===== src/rtl/dm_bus_arbiter_pkg.sv =====
// Shared types for the data-memory bus arbiter.
// State encoding, port ids and counter width.
package dm_bus_pkg;

   typedef enum logic [1:0] {
      IDLE   = 2'd0,
      ACCESS = 2'd1,
      DONE   = 2'd2
   } state_t;

   localparam logic P_CPU = 1'b0;
   localparam logic P_AUX = 1'b1;

   localparam int CW = 4;

endpackage


===== src/rtl/dm_bus_arbiter_if.sv =====
// Requester and memory-side signal bundle for dm_bus_arbiter.
// slave = arbiter side, master = requesters plus memory model.
interface dm_bus_arbiter_if #(
   parameter int AW = 32,
   parameter int DW = 32
);
   logic          req0_cs;
   logic          req0_wr;
   logic          req0_rd;
   logic [AW-1:0] req0_addr;
   logic [DW-1:0] req0_din;
   logic          req1_cs;
   logic          req1_wr;
   logic          req1_rd;
   logic [AW-1:0] req1_addr;
   logic [DW-1:0] req1_din;
   logic          rdy0;
   logic          rdy1;
   logic [1:0]    gnt;
   logic [DW-1:0] rd_data;
   logic          busy;
   logic          mem_cs;
   logic          mem_wr;
   logic          mem_rd;
   logic [AW-1:0] mem_addr;
   logic [DW-1:0] mem_din;
   logic [DW-1:0] mem_dy;

   modport slave (
      input  req0_cs, req0_wr, req0_rd, req0_addr, req0_din,
      input  req1_cs, req1_wr, req1_rd, req1_addr, req1_din,
      input  mem_dy,
      output rdy0, rdy1, gnt, rd_data, busy,
      output mem_cs, mem_wr, mem_rd, mem_addr, mem_din
   );

   modport master (
      output req0_cs, req0_wr, req0_rd, req0_addr, req0_din,
      output req1_cs, req1_wr, req1_rd, req1_addr, req1_din,
      output mem_dy,
      input  rdy0, rdy1, gnt, rd_data, busy,
      input  mem_cs, mem_wr, mem_rd, mem_addr, mem_din
   );
endinterface


===== src/rtl/dm_bus_arbiter_rr_pick2.sv =====
// Two-way round-robin pick: on a tie the port that
// did not win last time is selected.
module rr_pick2
   import dm_bus_pkg::*;
(
   input  logic v0,
   input  logic v1,
   input  logic last,
   output logic sel,
   output logic any
);

   assign any = v0 | v1;

   always_comb begin
      sel = P_CPU;
      unique case (1'b1)
         (v0 & v1):  sel = ~last;
         (v1 & ~v0): sel = P_AUX;
         default:    sel = P_CPU;
      endcase
   end

endmodule


===== src/rtl/dm_bus_arbiter.sv =====
// Arbiter/sequencer for the shared data-memory bus:
// grant, fixed-length strobe window, read latch, rdy pulse.
module dm_bus_arbiter
   import dm_bus_pkg::*;
#(
   parameter int AW      = 32,
   parameter int DW      = 32,
   parameter int ACC_CYC = 2
) (
   input logic             clk,
   input logic             reset,
   dm_bus_arbiter_if.slave bus
);

   localparam logic [CW-1:0] CNT_INIT = CW'(ACC_CYC - 1);

   state_t        state;
   logic          last;
   logic [CW-1:0] cnt;
   logic          v0, v1, sel, any;

   assign v0 = bus.req0_cs & (bus.req0_wr | bus.req0_rd);
   assign v1 = bus.req1_cs & (bus.req1_wr | bus.req1_rd);

   rr_pick2 u_pick (
      .v0   (v0),
      .v1   (v1),
      .last (last),
      .sel  (sel),
      .any  (any)
   );

   assign bus.busy = (state != IDLE);

   always_ff @(posedge clk or negedge reset) begin
      if (!reset) begin
         state        <= IDLE;
         last         <= P_AUX;
         cnt          <= '0;
         bus.gnt      <= 2'b00;
         bus.rdy0     <= 1'b0;
         bus.rdy1     <= 1'b0;
         bus.rd_data  <= {DW{1'b0}};
         bus.mem_cs   <= 1'b0;
         bus.mem_wr   <= 1'b0;
         bus.mem_rd   <= 1'b0;
         bus.mem_addr <= {AW{1'b0}};
         bus.mem_din  <= {DW{1'b0}};
      end else begin
         unique case (state)
            IDLE: begin
               if (any) begin
                  state      <= ACCESS;
                  last       <= sel;
                  cnt        <= CNT_INIT;
                  bus.gnt    <= sel ? 2'b10 : 2'b01;
                  bus.mem_cs <= 1'b1;
                  // wr wins when both strobes are set
                  if (sel == P_AUX) begin
                     bus.mem_wr   <= bus.req1_wr;
                     bus.mem_rd   <= ~bus.req1_wr;
                     bus.mem_addr <= bus.req1_addr;
                     bus.mem_din  <= bus.req1_din;
                  end else begin
                     bus.mem_wr   <= bus.req0_wr;
                     bus.mem_rd   <= ~bus.req0_wr;
                     bus.mem_addr <= bus.req0_addr;
                     bus.mem_din  <= bus.req0_din;
                  end
               end
            end
            ACCESS: begin
               if (cnt == '0) begin
                  if (bus.mem_rd) bus.rd_data <= bus.mem_dy;
                  state        <= DONE;
                  bus.rdy0     <= bus.gnt[0];
                  bus.rdy1     <= bus.gnt[1];
                  bus.mem_cs   <= 1'b0;
                  bus.mem_wr   <= 1'b0;
                  bus.mem_rd   <= 1'b0;
                  bus.mem_addr <= {AW{1'b0}};
                  bus.mem_din  <= {DW{1'b0}};
               end else begin
                  cnt <= cnt - 1'b1;
               end
            end
            DONE: begin
               state    <= IDLE;
               bus.gnt  <= 2'b00;
               bus.rdy0 <= 1'b0;
               bus.rdy1 <= 1'b0;
            end
            default: state <= IDLE;
         endcase
      end
   end

endmodule


===== src/flat_wrapper.sv =====
// flat-port wrapper written by rule: the top's interface ports become plain ports
module dm_bus_arbiter_flat import dm_bus_pkg::*;
#(
   parameter int AW      = 32,
   parameter int DW      = 32,
   parameter int ACC_CYC = 2
)
  (clk, reset, bus_req0_cs, bus_req0_wr, bus_req0_rd, bus_req0_addr, bus_req0_din, bus_req1_cs, bus_req1_wr, bus_req1_rd, bus_req1_addr, bus_req1_din, bus_mem_dy, bus_rdy0, bus_rdy1, bus_gnt, bus_rd_data, bus_busy, bus_mem_cs, bus_mem_wr, bus_mem_rd, bus_mem_addr, bus_mem_din);
  dm_bus_arbiter_if #(.AW(AW), .DW(DW)) bus_i ();
  input logic clk;
  input logic reset;
  input wire logic [$bits(bus_i.req0_cs)-1:0] bus_req0_cs;
  input wire logic [$bits(bus_i.req0_wr)-1:0] bus_req0_wr;
  input wire logic [$bits(bus_i.req0_rd)-1:0] bus_req0_rd;
  input wire logic [$bits(bus_i.req0_addr)-1:0] bus_req0_addr;
  input wire logic [$bits(bus_i.req0_din)-1:0] bus_req0_din;
  input wire logic [$bits(bus_i.req1_cs)-1:0] bus_req1_cs;
  input wire logic [$bits(bus_i.req1_wr)-1:0] bus_req1_wr;
  input wire logic [$bits(bus_i.req1_rd)-1:0] bus_req1_rd;
  input wire logic [$bits(bus_i.req1_addr)-1:0] bus_req1_addr;
  input wire logic [$bits(bus_i.req1_din)-1:0] bus_req1_din;
  input wire logic [$bits(bus_i.mem_dy)-1:0] bus_mem_dy;
  output wire logic [$bits(bus_i.rdy0)-1:0] bus_rdy0;
  output wire logic [$bits(bus_i.rdy1)-1:0] bus_rdy1;
  output wire logic [$bits(bus_i.gnt)-1:0] bus_gnt;
  output wire logic [$bits(bus_i.rd_data)-1:0] bus_rd_data;
  output wire logic [$bits(bus_i.busy)-1:0] bus_busy;
  output wire logic [$bits(bus_i.mem_cs)-1:0] bus_mem_cs;
  output wire logic [$bits(bus_i.mem_wr)-1:0] bus_mem_wr;
  output wire logic [$bits(bus_i.mem_rd)-1:0] bus_mem_rd;
  output wire logic [$bits(bus_i.mem_addr)-1:0] bus_mem_addr;
  output wire logic [$bits(bus_i.mem_din)-1:0] bus_mem_din;
  assign bus_i.req0_cs = bus_req0_cs;
  assign bus_i.req0_wr = bus_req0_wr;
  assign bus_i.req0_rd = bus_req0_rd;
  assign bus_i.req0_addr = bus_req0_addr;
  assign bus_i.req0_din = bus_req0_din;
  assign bus_i.req1_cs = bus_req1_cs;
  assign bus_i.req1_wr = bus_req1_wr;
  assign bus_i.req1_rd = bus_req1_rd;
  assign bus_i.req1_addr = bus_req1_addr;
  assign bus_i.req1_din = bus_req1_din;
  assign bus_i.mem_dy = bus_mem_dy;
  assign bus_rdy0 = bus_i.rdy0;
  assign bus_rdy1 = bus_i.rdy1;
  assign bus_gnt = bus_i.gnt;
  assign bus_rd_data = bus_i.rd_data;
  assign bus_busy = bus_i.busy;
  assign bus_mem_cs = bus_i.mem_cs;
  assign bus_mem_wr = bus_i.mem_wr;
  assign bus_mem_rd = bus_i.mem_rd;
  assign bus_mem_addr = bus_i.mem_addr;
  assign bus_mem_din = bus_i.mem_din;
  dm_bus_arbiter #(.AW(AW), .DW(DW), .ACC_CYC(ACC_CYC)) u_core (.clk(clk), .reset(reset), .bus(bus_i));
endmodule

===== config.mk =====
export PLATFORM = asap7
export DESIGN_NAME = dm_bus_arbiter_flat
export DESIGN_NICKNAME = d
export VERILOG_FILES = /design/src/rtl/dm_bus_arbiter_pkg.sv /design/src/rtl/dm_bus_arbiter_if.sv /design/src/rtl/dm_bus_arbiter_rr_pick2.sv /design/src/rtl/dm_bus_arbiter.sv /design/src/flat_wrapper.sv
export SDC_FILE = /design/constraint.sdc
export NUM_CORES = 1
export LEC_CHECK = 0
export BUFFER_PORTS_ARGS = -buffer_cell BUFx3_ASAP7_75t_R
export CAP_MARGIN = 15
export CORE_ASPECT_RATIO = 0.75
export CORE_MARGIN = 1
export CORE_UTILIZATION = 52
export CORNER = BC
export CTS_CLUSTER_DIAMETER = 8
export DETAILED_ROUTE_END_ITERATION = 16
export GPL_TIMING_DRIVEN = 0
export MAX_ROUTING_LAYER = M5
export PLACE_DENSITY = 0.88
export SLEW_MARGIN = 40
export SYNTH_ARGS = -nofsm -noshare
export SYNTH_HDL_FRONTEND = slang
export SYNTH_SLANG_ARGS = --single-unit

===== constraint.sdc =====
# times in ps, capacitances in fF
create_clock -name clk -period 270 [get_ports clk]
set_input_delay 13.5 -clock clk [delete_from_list [all_inputs] [get_ports clk]]
set_output_delay 13.5 -clock clk [all_outputs]
set_load 0.5 [all_outputs]

==> results.txt, run 1 <==
Synth area leaders = DFFASRHQNx1 59%, AO222x2 16%, INVx1 6.8%
Largest net degree at the start of global routing = 111
Last stage reached = global routing
Register bit total from synthesis = 110
Prevailing post-synth register cell = DFFASRHQNx1
Std cell rows = 37
Error = [ERROR DPL-0033] detailed placement checks failed during check placement.
Cts repair resizes = 0
Yosys top cell area share = 0.585
Clk sinks = 110
IO buf count = 271
DIE WIDTH = 15.5 µm
Die H = 12.1 µm
Initial Utilization = 0.530
CTS max path bufs = 2
CTS Root Buffer Type = BUFx4
Cell Area, Synth = 71.2 µm²
Ports = 272
Run status = stopped before the end
Netlist cell types = 28
Post-Syn Area per Cell = 0.169 µm²
Cells after Synth = 422
GP Congestion = 0.644
CTS H-tree depth = 3
Post-synth top cells = 110 x DFFASRHQNx1, 110 x INVx1, 65 x AO222x2
HPWL after DPL = 1.52 mm
CTS buffer count = 9
Hold-fix buffers at CTS = 180
Area leader, netlist = DFFASRHQNx1
Ys async rst share = 1.00
Sequential area share after synthesis = 0.585
YS warnings = 1
Post-CTS setup buffers = 0
## cells by family after synthesis
kind of cell	count (synthesis)	synth area share
simple gates	50	0.0659
flops	110	0.585
buf+inv	141	0.107
other cells	1	0.000614
compound gates	120	0.241
## stage by stage
step	cells	util	cell area (µm²)	setup WS (ps)	hold WS, ps
3_5_place_dp	876	0.758	102	61.8	29.1
3_3_place_gp	876	0.758	102	64.0	29.1
2_1_floorplan	531	-	76.0	77.6	-12.3
4_1_cts	1072	0.869	117	45.8	-22.8
==> inputs of run 2 (changes only) <==
--- a/config.mk
+++ b/config.mk
@@ -7,15 +7,12 @@
 export LEC_CHECK = 0
 export BUFFER_PORTS_ARGS = -buffer_cell BUFx3_ASAP7_75t_R
 export CAP_MARGIN = 15
-export CORE_ASPECT_RATIO = 0.75
 export CORE_MARGIN = 1
-export CORE_UTILIZATION = 52
+export CORE_UTILIZATION = 40
 export CORNER = BC
-export CTS_CLUSTER_DIAMETER = 8
 export DETAILED_ROUTE_END_ITERATION = 16
 export GPL_TIMING_DRIVEN = 0
-export MAX_ROUTING_LAYER = M5
-export PLACE_DENSITY = 0.88
+export PLACE_DENSITY_LB_ADDON = 0.15
 export SLEW_MARGIN = 40
 export SYNTH_ARGS = -nofsm -noshare
 export SYNTH_HDL_FRONTEND = slang
==> run 2 against run 1 <==
- the flow now finishes without violations
- synthesized cell count unchanged
- area after synthesis did not move
==> results.txt, run 2 <==
Cts repair resizes = 0 (unchanged)
Area leader, netlist = DFFASRHQNx1 (unchanged)
Worst vdd ir = 7.27 mV
Ys async rst share = 1.00 (unchanged)
Setup slack, reg-to-reg = 38 ps
Fill count = 745
First-pass GRT wire length = 3.27 mm
Area of the multi-input gates = 21.9 µm²
Setup-failing EPs final = 0
First-pass DRT Iterations = 4
Static Leakage = 67.1 nW
Vias in the first global route = 6869
DIE WIDTH = 15.3 µm (was 15.5 µm)
Number of max-cap violations = 0
CTS buffer count = 9 (unchanged)
CP Capture Type = flip-flop
Pins Over Slew Limit = 0
Post-synth top cells = 110 x DFFASRHQNx1, 110 x INVx1, 65 x AO222x2 (unchanged)
Final core area utilization = 0.756
Worst Hold Class = in -> reg
HPWL after DPL = 1.54 mm (was 1.52 mm)
Critical path arrival = 278 ps
Hold-fix buffers at CTS = 186 (was 180)
Worst-path clk slew = 23 ps
Regs by FF count = u_core.bus.mem_addr: 32 flops, u_core.bus.mem_din: 32 flops, u_core.bus.rd_data: 32 flops
Post-CTS setup buffers = 0 (unchanged)
R2R cell count = 6
Yosys top cell area share = 0.585 (unchanged)
YS warnings = 1 (unchanged)
# diodes = 0
Initial Utilization = 0.405 (was 0.530)
Routed len/inst = 1.92 µm
Post-route clock skew = 3.68 ps
Post-route minimum period = 232 ps
CORE AREA = 176 µm²
HP Start = bus_req0_rd
NumNets Final = 1364
Die Footprint = 235 µm²
Setup TNS = 0 ps
DRC Markers = 0
CP max stage cell = DFFASRHQNx1
Synth area leaders = DFFASRHQNx1 59%, AO222x2 16%, INVx1 6.8% (unchanged)
Post-Syn Area per Cell = 0.169 µm² (unchanged)
Worst reg2reg path startpoint = u_core.state[0]
Worst setup path startpoint = u_core.state[0]
Vias per inst = 6.06
Sequential area share after synthesis = 0.585 (unchanged)
Cells after Synth = 422 (unchanged)
CTS H-tree depth = 3 (unchanged)
Hold Path Stages = 4
Most frequent cells in the layout = 402 x BUFx2, 273 x BUFx3, 110 x INVx1, 110 x DFFASRHQNx1, 110 x TIEHIx1
Crit share post-route = 0.859
Share of cells above drive strength 1 = 0.674
Final Power = 3.62 mW
Routed M4 length = 368 µm
Routed Antenna Nets = 0
RSZ-0062 raised after global routing = no
Cell Area, Synth = 71.2 µm² (unchanged)
Hold slack = 2.68 ps
Seq. cell area = 41.7 µm²
CTS max path bufs = 2 (unchanged)
Max stage delay on crit path = 63 ps
Min-Delay Endpoint = u_core.state[0]
Clk sinks = 110 (unchanged)
Worst Path Required = 316 ps
Congestion Overflow GR = 0
Clock latency on the worst-skew pair = 50 ps
R2r endpoint = u_core.bus.mem_addr[0]
Kind of critical path = reg -> reg
Final hold viol count = 0
Area Overhead vs Synth = 86.5%
Via count = 7874
Die H = 15.3 µm (was 12.1 µm)
Cell mode on critical path = BUFx2
F_max = 4310 MHz
M2 WL = 752 µm
Crit-path cells = AND2x4 > OA211x2 > BUFx2 > BUFx2 > AO222x2 > BUFx2
IO buf count = 271 (unchanged)
Pwr per Cell Area = 27300 mW/mm²
Max-Slew Margin vs Limit = 0.764
Std cell rows = 49 (was 37)
Commonest non-fill, non-tap cell in the layout = BUFx2
Run status = complete, no violations (was stopped before the end)
Setup crit start kind = flip-flop
Ports = 272 (unchanged)
Initial DRC Count = 220
Netlist cell types = 28 (unchanged)
CTS tree = built
Worst slew pin tran = 75.5 ps
DRT Wirelength = 2.50 mm
GP Congestion = 0.574 (was 0.644)
Prevailing post-synth register cell = DFFASRHQNx1 (unchanged)
WL M3 = 1.24 mm
CP Max Fanout = 10
Register bit total from synthesis = 110 (unchanged)
Largest net degree at the start of global routing = 111
CTS Root Buffer Type = BUFx4 (unchanged)
Gr usage total = 0.109
-- run 2: cell counts after synthesis --
No cell type changed its count.
-- run 2: power breakdown --
group          internal [mW]  switching [mW]
Sequential             0.992           0.144
Clock                  0.149           0.207
Combinational           1.31           0.818
-- run 2: logic make-up (layout without fill, tap and decap cells) --
group                  Yosys count  in the layout  share of synthesized area
flip-flops                     110            110                      0.585
AO/OA/AOI/OAI                  120            120                      0.241
other                            1            110                   0.000614
buffers and inverters          141            811                      0.107
AND/OR/NAND/NOR                 50             50                     0.0659
-- run 2: layout make-up --
cell class                 instances  share of cell area
clock buffer                      13              0.0115
multi-input combinational        170               0.165
clock inverter                     3             0.00230
buffer                            29              0.0201
tie                              110              0.0362
tap                               98              0.0215
sequential                       110               0.314
timing repair buffer             654               0.392
inverter                         112              0.0374
-- run 2: worst max path at each step --
stage	end	slack, ps	cells past startpoint
2_1_floorplan	u_core.bus.mem_addr[0]	78	5
3_3_place_gp	u_core.bus.mem_din[25]	62	5
3_5_place_dp	u_core.bus.mem_din[12]	60	5
4_1_cts	u_core.bus.mem_din[14]	44	6
5_1_grt	u_core.bus.mem_din[0]	32	9
6_report	u_core.bus.mem_addr[0]	38	6
-- run 2: stage by stage --
step	cells	instance area [µm²]	setup slack [ps]
floorplan	531	76.0	77.6
global placement	900	103	61.9
detailed placement	900	103	60.1
CTS	1102	118	44.1
global route	1299	133	32.1
finish	1299	133	38.1
-- run 2: routing by layer --
layer	vias to the layer above	global-route usage	share of wire
M4	150	0.0533	0.15
M7	-	0	0
M3	736	0.206	0.50
M2	4090	0.234	0.30
M6	0	0	0
M1	2898	-	-
M5	0	0.0498	0.054
-- run 2: critical path, delay by kind of cell, from the launching register on --
kind,cells,cell delay [ps]
buffers and inverters,3,67
and+or+nand+nor,1,25
AOI/OAI and AO/OA,2,68
DFF,1,63
No activity file was read; power rests on OpenSTA's default activity.
==> inputs of run 3 (changes only) <==
--- a/config.mk
+++ b/config.mk
@@ -5,9 +5,8 @@
 export SDC_FILE = /design/constraint.sdc
 export NUM_CORES = 1
 export LEC_CHECK = 0
-export BUFFER_PORTS_ARGS = -buffer_cell BUFx3_ASAP7_75t_R
+export BUFFER_PORTS_ARGS = -buffer_cell BUFx2_ASAP7_75t_R
 export CAP_MARGIN = 15
-export CORE_MARGIN = 1
 export CORE_UTILIZATION = 40
 export CORNER = BC
 export DETAILED_ROUTE_END_ITERATION = 16
==> run 3 against run 2 <==
- core utilization shrank 2.7 points
- non-clock buffer count shrank 11
- setup slack improved by 2.7 ps
- sequential share of layout area up 1.2 points
- sequential power about the same
- critical path depth is the same
- global-route usage is 0.15 points lower
- die area unchanged
- first-iteration DRC count fell by 15%
- critical endpoint is now u_core.bus.mem_din[17]
- largest cell class unchanged
- largest power group unchanged
==> results.txt, run 3 (synthesis results as in run 2) <==
Post-route clock skew = 3.93 ps (was 3.68 ps)
Kind of critical path = reg -> reg (unchanged)
Vias per inst = 6.11 (was 6.06)
Post-CTS setup buffers = 0 (unchanged)
CTS tree = built (unchanged)
NumNets Final = 1353 (was 1364)
DRC Markers = 0 (unchanged)
Number of max-cap violations = 0 (unchanged)
M2 GRT Util = 0.235 (was 0.234)
# diodes = 0 (unchanged)
DRT Wirelength = 2.46 mm (was 2.50 mm)
Pins Over Slew Limit = 0 (unchanged)
HPWL after DPL = 1.54 mm (about the same)
Regs by FF count = u_core.bus.mem_addr: 32 flops, u_core.bus.mem_din: 32 flops, u_core.bus.rd_data: 32 flops (unchanged)
Combinational share of power = 0.575 (was 0.588)
CTS max path bufs = 2 (unchanged)
Pwr per Cell Area = 27000 mW/mm² (was 27300 mW/mm²)
Die H = 15.3 µm (unchanged)
Max-Slew Margin vs Limit = 0.720 (was 0.764)
Internal power = 2.31 mW (was 2.45 mW)
Hold Path Stages = 4 (unchanged)
HP Start = bus_req1_din[28] (was bus_req0_rd)
CP Max Fanout = 10 (unchanged)
Die Footprint = 235 µm² (unchanged)
Worst slew pin tran = 89.6 ps (was 75.5 ps)
Worst reg2reg path startpoint = u_core.state[0] (unchanged)
Routed Antenna Nets = 0 (unchanged)
IO buf count = 271 (unchanged)
Fill count = 802 (was 745)
Gr busiest metal = M2 (unchanged)
Crit share post-route = 0.849 (was 0.859)
Max stage delay on crit path = 64 ps (was 63 ps)
Via count = 7866 (was 7874)
Setup-failing EPs final = 0 (unchanged)
Setup slack, reg-to-reg = 41 ps (was 38 ps)
Sw Ratio = 0.334 (was 0.323)
M2 WL = 735 µm (was 752 µm)
Switching Power = 1.16 mW (was 1.17 mW)
Largest net degree at the start of global routing = 46 (was 111)
Vias in the first global route = 6809 (was 6869)
Worst-path clk slew = 24 ps (was 23 ps)
Routed M4 length = 355 µm (was 368 µm)
Worst Hold Class = in -> reg (unchanged)
Commonest non-fill, non-tap cell in the layout = BUFx2 (unchanged)
WL M3 = 1.21 mm (was 1.24 mm)
R2r endpoint = u_core.bus.mem_din[17] (was u_core.bus.mem_addr[0])
CP Buf/Inv Count = 3 (unchanged)
Most frequent cells in the layout = 659 x BUFx2, 110 x INVx1, 110 x DFFASRHQNx1, 110 x TIEHIx1, 65 x AO222x2 (was 402 x BUFx2, 273 x BUFx3, 110 x INVx1, 110 x DFFASRHQNx1, 110 x TIEHIx1)
Final hold viol count = 0 (unchanged)
Crit-path cells = AND2x4 > OA211x2 > BUFx2 > BUFx2 > AO222x2 > BUFx2 (unchanged)
Final core area utilization = 0.729 (was 0.756)
Initial DRC Count = 187 (was 220)
DIE WIDTH = 15.3 µm (unchanged)
R2R cell count = 6 (unchanged)
Setup TNS = 0 ps (unchanged)
Delay-heaviest family, CP = compound AO/OA/AOI/OAI gates (unchanged)
Ports = 272 (unchanged)
RSZ-0062 raised after global routing = no (unchanged)
CP Depth = 6 (unchanged)
Post-route minimum period = 229 ps (was 232 ps)
CTS buffer count = 9 (unchanged)
CP Capture Type = flip-flop (unchanged)
Worst Path Required = 318 ps (was 316 ps)
Critical path arrival = 277 ps (was 278 ps)
First-pass DRT Iterations = 4 (unchanged)
CP max stage cell = DFFASRHQNx1 (unchanged)
Initial Utilization = 0.405 (unchanged)
Static Leakage = 60.4 nW (was 67.1 nW)
First-pass GRT wire length = 3.24 mm (was 3.27 mm)
CORE AREA = 176 µm² (unchanged)
Clock power share = 0.097 (was 0.098)
Sequential share of power = 0.328 (was 0.314)
Cell mode on critical path = BUFx2 (unchanged)
Std cell rows = 49 (unchanged)
M3 usage = 0.205 (was 0.206)
Clk sinks = 110 (unchanged)
Min-Delay Endpoint = u_core.bus.mem_din[28] (was u_core.state[0])
Share of cells above drive strength 1 = 0.671 (was 0.674)
Worst setup path startpoint = u_core.state[0] (unchanged)
CTS Root Buffer Type = BUFx4 (unchanged)
GP Congestion = 0.577 (was 0.574)
Worst vdd ir = 6.87 mV (was 7.27 mV)
Clock latency on the worst-skew pair = 50 ps (about the same)
Run status = complete, no violations (unchanged)
Setup crit start kind = flip-flop (unchanged)
Congestion Overflow GR = 0 (unchanged)
F_max = 4360 MHz (was 4310 MHz)
Grt M4 use = 0.0460 (was 0.0533)
CTS H-tree depth = 3 (unchanged)
Area Overhead vs Synth = 79.8% (was 86.5%)
Routed len/inst = 1.91 µm (was 1.92 µm)
Gr usage total = 0.108 (was 0.109)
run 3: cell types whose count changed in the layout (fill, tap and decap cells not counted):
| cell | delta |
|---|---|
| BUFx3 | -270 |
| BUFx12 | -1 |
| BUFx2 | +257 |
| CKINVDCx5p33 | +1 |
| INVx3 | +1 |
run 3: cell type report:
cell class | instances | area (µm²) | area share
buffer | 29 | 2.67 | 0.0208
clock buffer | 10 | 1.15 | 0.00899
clock inverter | 5 | 0.700 | 0.00546
inverter | 112 | 4.97 | 0.0388
multi-input combinational | 170 | 21.9 | 0.171
sequential | 110 | 41.7 | 0.325
tap | 98 | 2.86 | 0.0223
tie | 110 | 4.81 | 0.0376
timing repair buffer | 643 | 47.4 | 0.370
run 3: worst reg2reg max path: stages (launching register included):
cell,delay [ps]
DFFASRHQNx1,64
AND2x4,26
OA211x2,33
BUFx2,26
BUFx2,29
AO222x2,36
BUFx2,14
run 3: repair_timing:
action,4_1_cts,5_1_grt
resized for setup,0,0
endpoints found under the hold margin,131,70
hold buffers,184,186
endpoints found under the setup margin,0,0
run 3: how the worst max path moves through the flow:
stage | slack [ps] | end
2_1_floorplan | 78 | u_core.bus.mem_addr[0]
3_3_place_gp | 62 | u_core.bus.mem_din[25]
3_5_place_dp | 59 | u_core.bus.mem_din[22]
4_1_cts | 44 | u_core.bus.mem_din[25]
5_1_grt | 33 | u_core.bus.mem_din[2]
6_report | 41 | u_core.bus.mem_din[17]
run 3: per-stage QoR:
| step | instance area (µm²) | hold slack, ps | total power, mW | cells | setup WS, ps |
|---|---|---|---|---|---|
| after floorplan | 76.0 | -12.3 | 2.16 | 531 | 77.6 |
| after global placement | 98.6 | 29.9 | 2.65 | 900 | 61.5 |
| after detailed placement | 99.3 | 21.3 | 2.66 | 902 | 59.1 |
| after CTS | 115 | -22.5 | 3.25 | 1101 | 43.5 |
| after global routing | 128 | -0.141 | 3.58 | 1287 | 33.3 |
| final | 128 | 2.72 | 3.46 | 1287 | 40.8 |
run 3: power by group through the flow:
stage	Sequential [mW]	Combinational, mW	Clock, mW
after CTS	1.13	1.78	0.337
after floorplan	1.13	1.03	0
after detailed placement	1.15	1.51	0
after global placement	1.15	1.50	0
final	1.13	1.99	0.337
after global routing	1.15	2.07	0.356
run 3: metal layers:
metal,share of wire,vias up
M1,-,2875
M2,0.30,4081
M3,0.49,749
M4,0.14,161
M5,0.063,0
M6,0,0
M7,0,-
==> inputs of run 4 (changes only) <==
--- a/config.mk
+++ b/config.mk
@@ -5,6 +5,7 @@
 export SDC_FILE = /design/constraint.sdc
 export NUM_CORES = 1
 export LEC_CHECK = 0
+export ABC_AREA = 1
 export BUFFER_PORTS_ARGS = -buffer_cell BUFx2_ASAP7_75t_R
 export CAP_MARGIN = 15
 export CORE_UTILIZATION = 40
==> constraint.sdc (replaced) <==
# times in ps, capacitances in fF
create_clock -name clk -period 230 [get_ports clk]
set_input_delay 11.5 -clock clk [delete_from_list [all_inputs] [get_ports clk]]
set_output_delay 11.5 -clock clk [all_outputs]
set_load 0.5 [all_outputs]
==> run 4 against run 3 <==
- via count up 18%
- global-route usage down 0.91 points
- synthesized cell count up 53%
- combinational power up 37%
- non-clock buffer count up 75
- register-to-register slack worse by 33 ps
- sequential cell count unchanged
- cell count up 23%
- worst hold slack worse by 1.2 ps
- core utilization down 8.3 points
- final area up 29%
- critical endpoint is now u_core.bus.rd_data[4]
- maximum frequency up 3.1%
- critical path type unchanged
- highest routed layer unchanged
==> results.txt, run 4 <==
CTS tree = built (unchanged)
Vias in the first global route = 8271 (was 6809)
Prevailing post-synth register cell = DFFASRHQNx1 (unchanged)
Initial Utilization = 0.406 (was 0.405)
YS warnings = 1 (unchanged)
Cell Area, Synth = 104 µm² (was 71.2 µm²)
CTS buffer count = 9 (unchanged)
Clock latency on the worst-skew pair = 50 ps (about the same)
Commonest non-fill, non-tap cell in the layout = BUFx2 (unchanged)
Post-route clock skew = 3.95 ps (was 3.93 ps)
CTS H-tree depth = 3 (unchanged)
Register bit total from synthesis = 110 (unchanged)
CTS Root Buffer Type = BUFx4 (unchanged)
Sequential area share after synthesis = 0.401 (was 0.585)
Number of max-cap violations = 0 (unchanged)
Synth area leaders = DFFASRHQNx1 40%, NAND3x1 40%, INVx1 4.8% (was DFFASRHQNx1 59%, AO222x2 16%, INVx1 6.8%)
Die H = 18.1 µm (was 15.3 µm)
Max-Slew Margin vs Limit = 0.784 (was 0.720)
Gr usage total = 0.0988 (was 0.108)
Yosys top cell area share = 0.401 (was 0.585)
Area Overhead vs Synth = 59.2% (was 79.8%)
CP Capture Type = flip-flop (unchanged)
GP Congestion = 0.543 (was 0.577)
Post-Syn Area per Cell = 0.161 µm² (was 0.169 µm²)
Pwr per Cell Area = 27200 mW/mm² (was 27000 mW/mm²)
Vias per inst = 5.85 (was 6.11)
DRC Markers = 0 (unchanged)
DRT Wirelength = 2.87 mm (was 2.46 mm)
CORE AREA = 256 µm² (was 176 µm²)
Via count = 9263 (was 7866)
RSZ-0062 raised after global routing = no (unchanged)
Post-CTS setup buffers = 0 (unchanged)
First-pass DRT Iterations = 4 (unchanged)
Final instance area = 166 µm² (was 128 µm²)
CP Max Fanout = 10 (unchanged)
First-pass GRT wire length = 4.13 mm (was 3.24 mm)
HPWL after DPL = 1.95 mm (was 1.54 mm)
Ys async rst share = 1.00 (unchanged)
Worst vdd ir = 9.86 mV (was 6.87 mV)
Area leader, netlist = DFFASRHQNx1 (unchanged)
Cells after Synth = 645 (was 422)
Final hold viol count = 0 (unchanged)
Worst Hold Class = in -> reg (unchanged)
Die Footprint = 328 µm² (was 235 µm²)
Initial DRC Count = 149 (was 187)
Setup TNS = 0 ps (unchanged)
Ports = 272 (unchanged)
Kind of critical path = reg -> reg (unchanged)
Std cell rows = 59 (was 49)
Worst slew pin tran = 69.0 ps (was 89.6 ps)
Worst-path clk slew = 26 ps (was 24 ps)
Critical path arrival = 268 ps (was 277 ps)
Worst Path Required = 276 ps (was 318 ps)
Setup-failing EPs final = 0 (unchanged)
Top-count cell post-synth = NAND3x1
F_max = 4500 MHz (was 4360 MHz)
Placed inst area = 133 µm² (was 99.3 µm²)
CTS max path bufs = 2 (unchanged)
Routed Antenna Nets = 0 (unchanged)
Largest net degree at the start of global routing = 44 (was 46)
Clk sinks = 110 (unchanged)
NumNets Final = 1630 (was 1353)
Post-Place Cells = 1146 (was 902)
DIE WIDTH = 18.1 µm (was 15.3 µm)
Regs by FF count = u_core.bus.mem_addr: 32 flops, u_core.bus.mem_din: 32 flops, u_core.bus.rd_data: 32 flops (unchanged)
Crit share post-route = 0.966 (was 0.849)
Post-synth top cells = 259 x NAND3x1, 114 x INVx1, 110 x DFFASRHQNx1 (was 110 x DFFASRHQNx1, 110 x INVx1, 65 x AO222x2)
Congestion Overflow GR = 0 (unchanged)
Routed len/inst = 1.81 µm (was 1.91 µm)
IO buf count = 271 (unchanged)
Run status = complete, no violations (unchanged)
Setup crit start kind = flip-flop (unchanged)
Non-filler instance count after layout = 1584 (was 1287)
Netlist cell types = 21 (was 28)
# diodes = 0 (unchanged)
Post-route minimum period = 222 ps (was 229 ps)
Most frequent cells in the layout = 717 x BUFx2, 259 x NAND3x1, 114 x INVx1 (was 659 x BUFx2, 110 x INVx1, 110 x DFFASRHQNx1, 110 x TIEHIx1, 65 x AO222x2)
Pins Over Slew Limit = 0 (unchanged)
Share of cells above drive strength 1 = 0.525 (was 0.671)
Static Leakage = 89.2 nW (was 60.4 nW)
## run 4: final cells by class
cell class / count / area, µm²
multi-input combinational: 368 / 52.8
buffer: 50 / 4.32
fill: 1271 / 90.7
clock inverter: 3 / 0.306
tap: 118 / 3.44
tie: 110 / 4.81
clock buffer: 12 / 1.50
timing repair buffer: 697 / 51.6
sequential: 110 / 41.7
inverter: 116 / 5.10
## run 4: worst max-delay path, stage by stage (launching register included)
cell,delay (ps)
DFFASRHQNx1,58
NOR2x1,29
NAND3x2,34
NOR2x2,28
BUFx4f,29
NAND2x1,10
BUFx2,15
OAI21x1,8
## run 4: path summary, 6_finish.rpt
check | startpoint | to | slack [ps] | cells past startpoint
setup / recovery | u_core.state[0] | u_core.bus.rd_data[4] | 8 | 7
hold / removal | bus_req0_addr[21] | u_core.bus.mem_addr[21] | 2 | 5
setup reg to reg | u_core.state[0] | u_core.bus.rd_data[4] | 8 | 7
hold reg to reg | u_core.bus.rdy0 | u_core.bus.rdy0 | 38 | 1
max in group asynchronous | reset | u_core.last | 111 | 8
min in group asynchronous | reset | u_core.bus.rd_data[8] | 14 | 6
## run 4: power by group
group | switching [mW] | internal [mW]
Clock | 0.247 | 0.174
Sequential | 0.172 | 1.18
Combinational | 1.51 | 1.22
Total | 1.93 | 2.57
## run 4: layer usage
layer / vias to the layer above / GRT usage / wire length, µm
M4: 133 / 0.0418 / 306
M2: 4990 / 0.217 / 1020
M1: 3608 / - / -
M5: 0 / 0.0330 / 124
M3: 532 / 0.195 / 1410
M7: - / 0 / 0
M6: 0 / 0 / 0
## run 4: timing repair
| action | 4_1_cts | 5_1_grt |
|---|---|---|
| gates resized for setup | 0 | 0 |
| hold buffers | 236 | 187 |
| endpoints found under the hold margin | 149 | 68 |
## run 4: through the flow
| step | worst slack, ps | utilization | hold slack [ps] | power [mW] |
|---|---|---|---|---|
| global route | 0.607 | 0.646 | 0.0853 | 4.67 |
| detailed placement | 21.0 | 0.519 | 11.0 | 3.72 |
| finish | 7.82 | 0.646 | 1.56 | 4.50 |
| CTS | 7.82 | 0.593 | -24.6 | 4.36 |
| floorplan | 44.6 | - | -14.3 | 3.06 |
| global placement | 5.70 | 0.515 | 27.1 | 3.71 |
## run 4: cell families (layout without fill, tap and decap cells)
kind of cell,count (synthesis),in the layout,share of synthesized area
buffers and inverters,166,878,0.0906
XOR/XNOR,1,1,0.00154
AO/OA/AOI/OAI,52,52,0.0575
AND/OR/NAND/NOR,315,315,0.449
other,1,110,0.000421
flip-flops,110,110,0.401
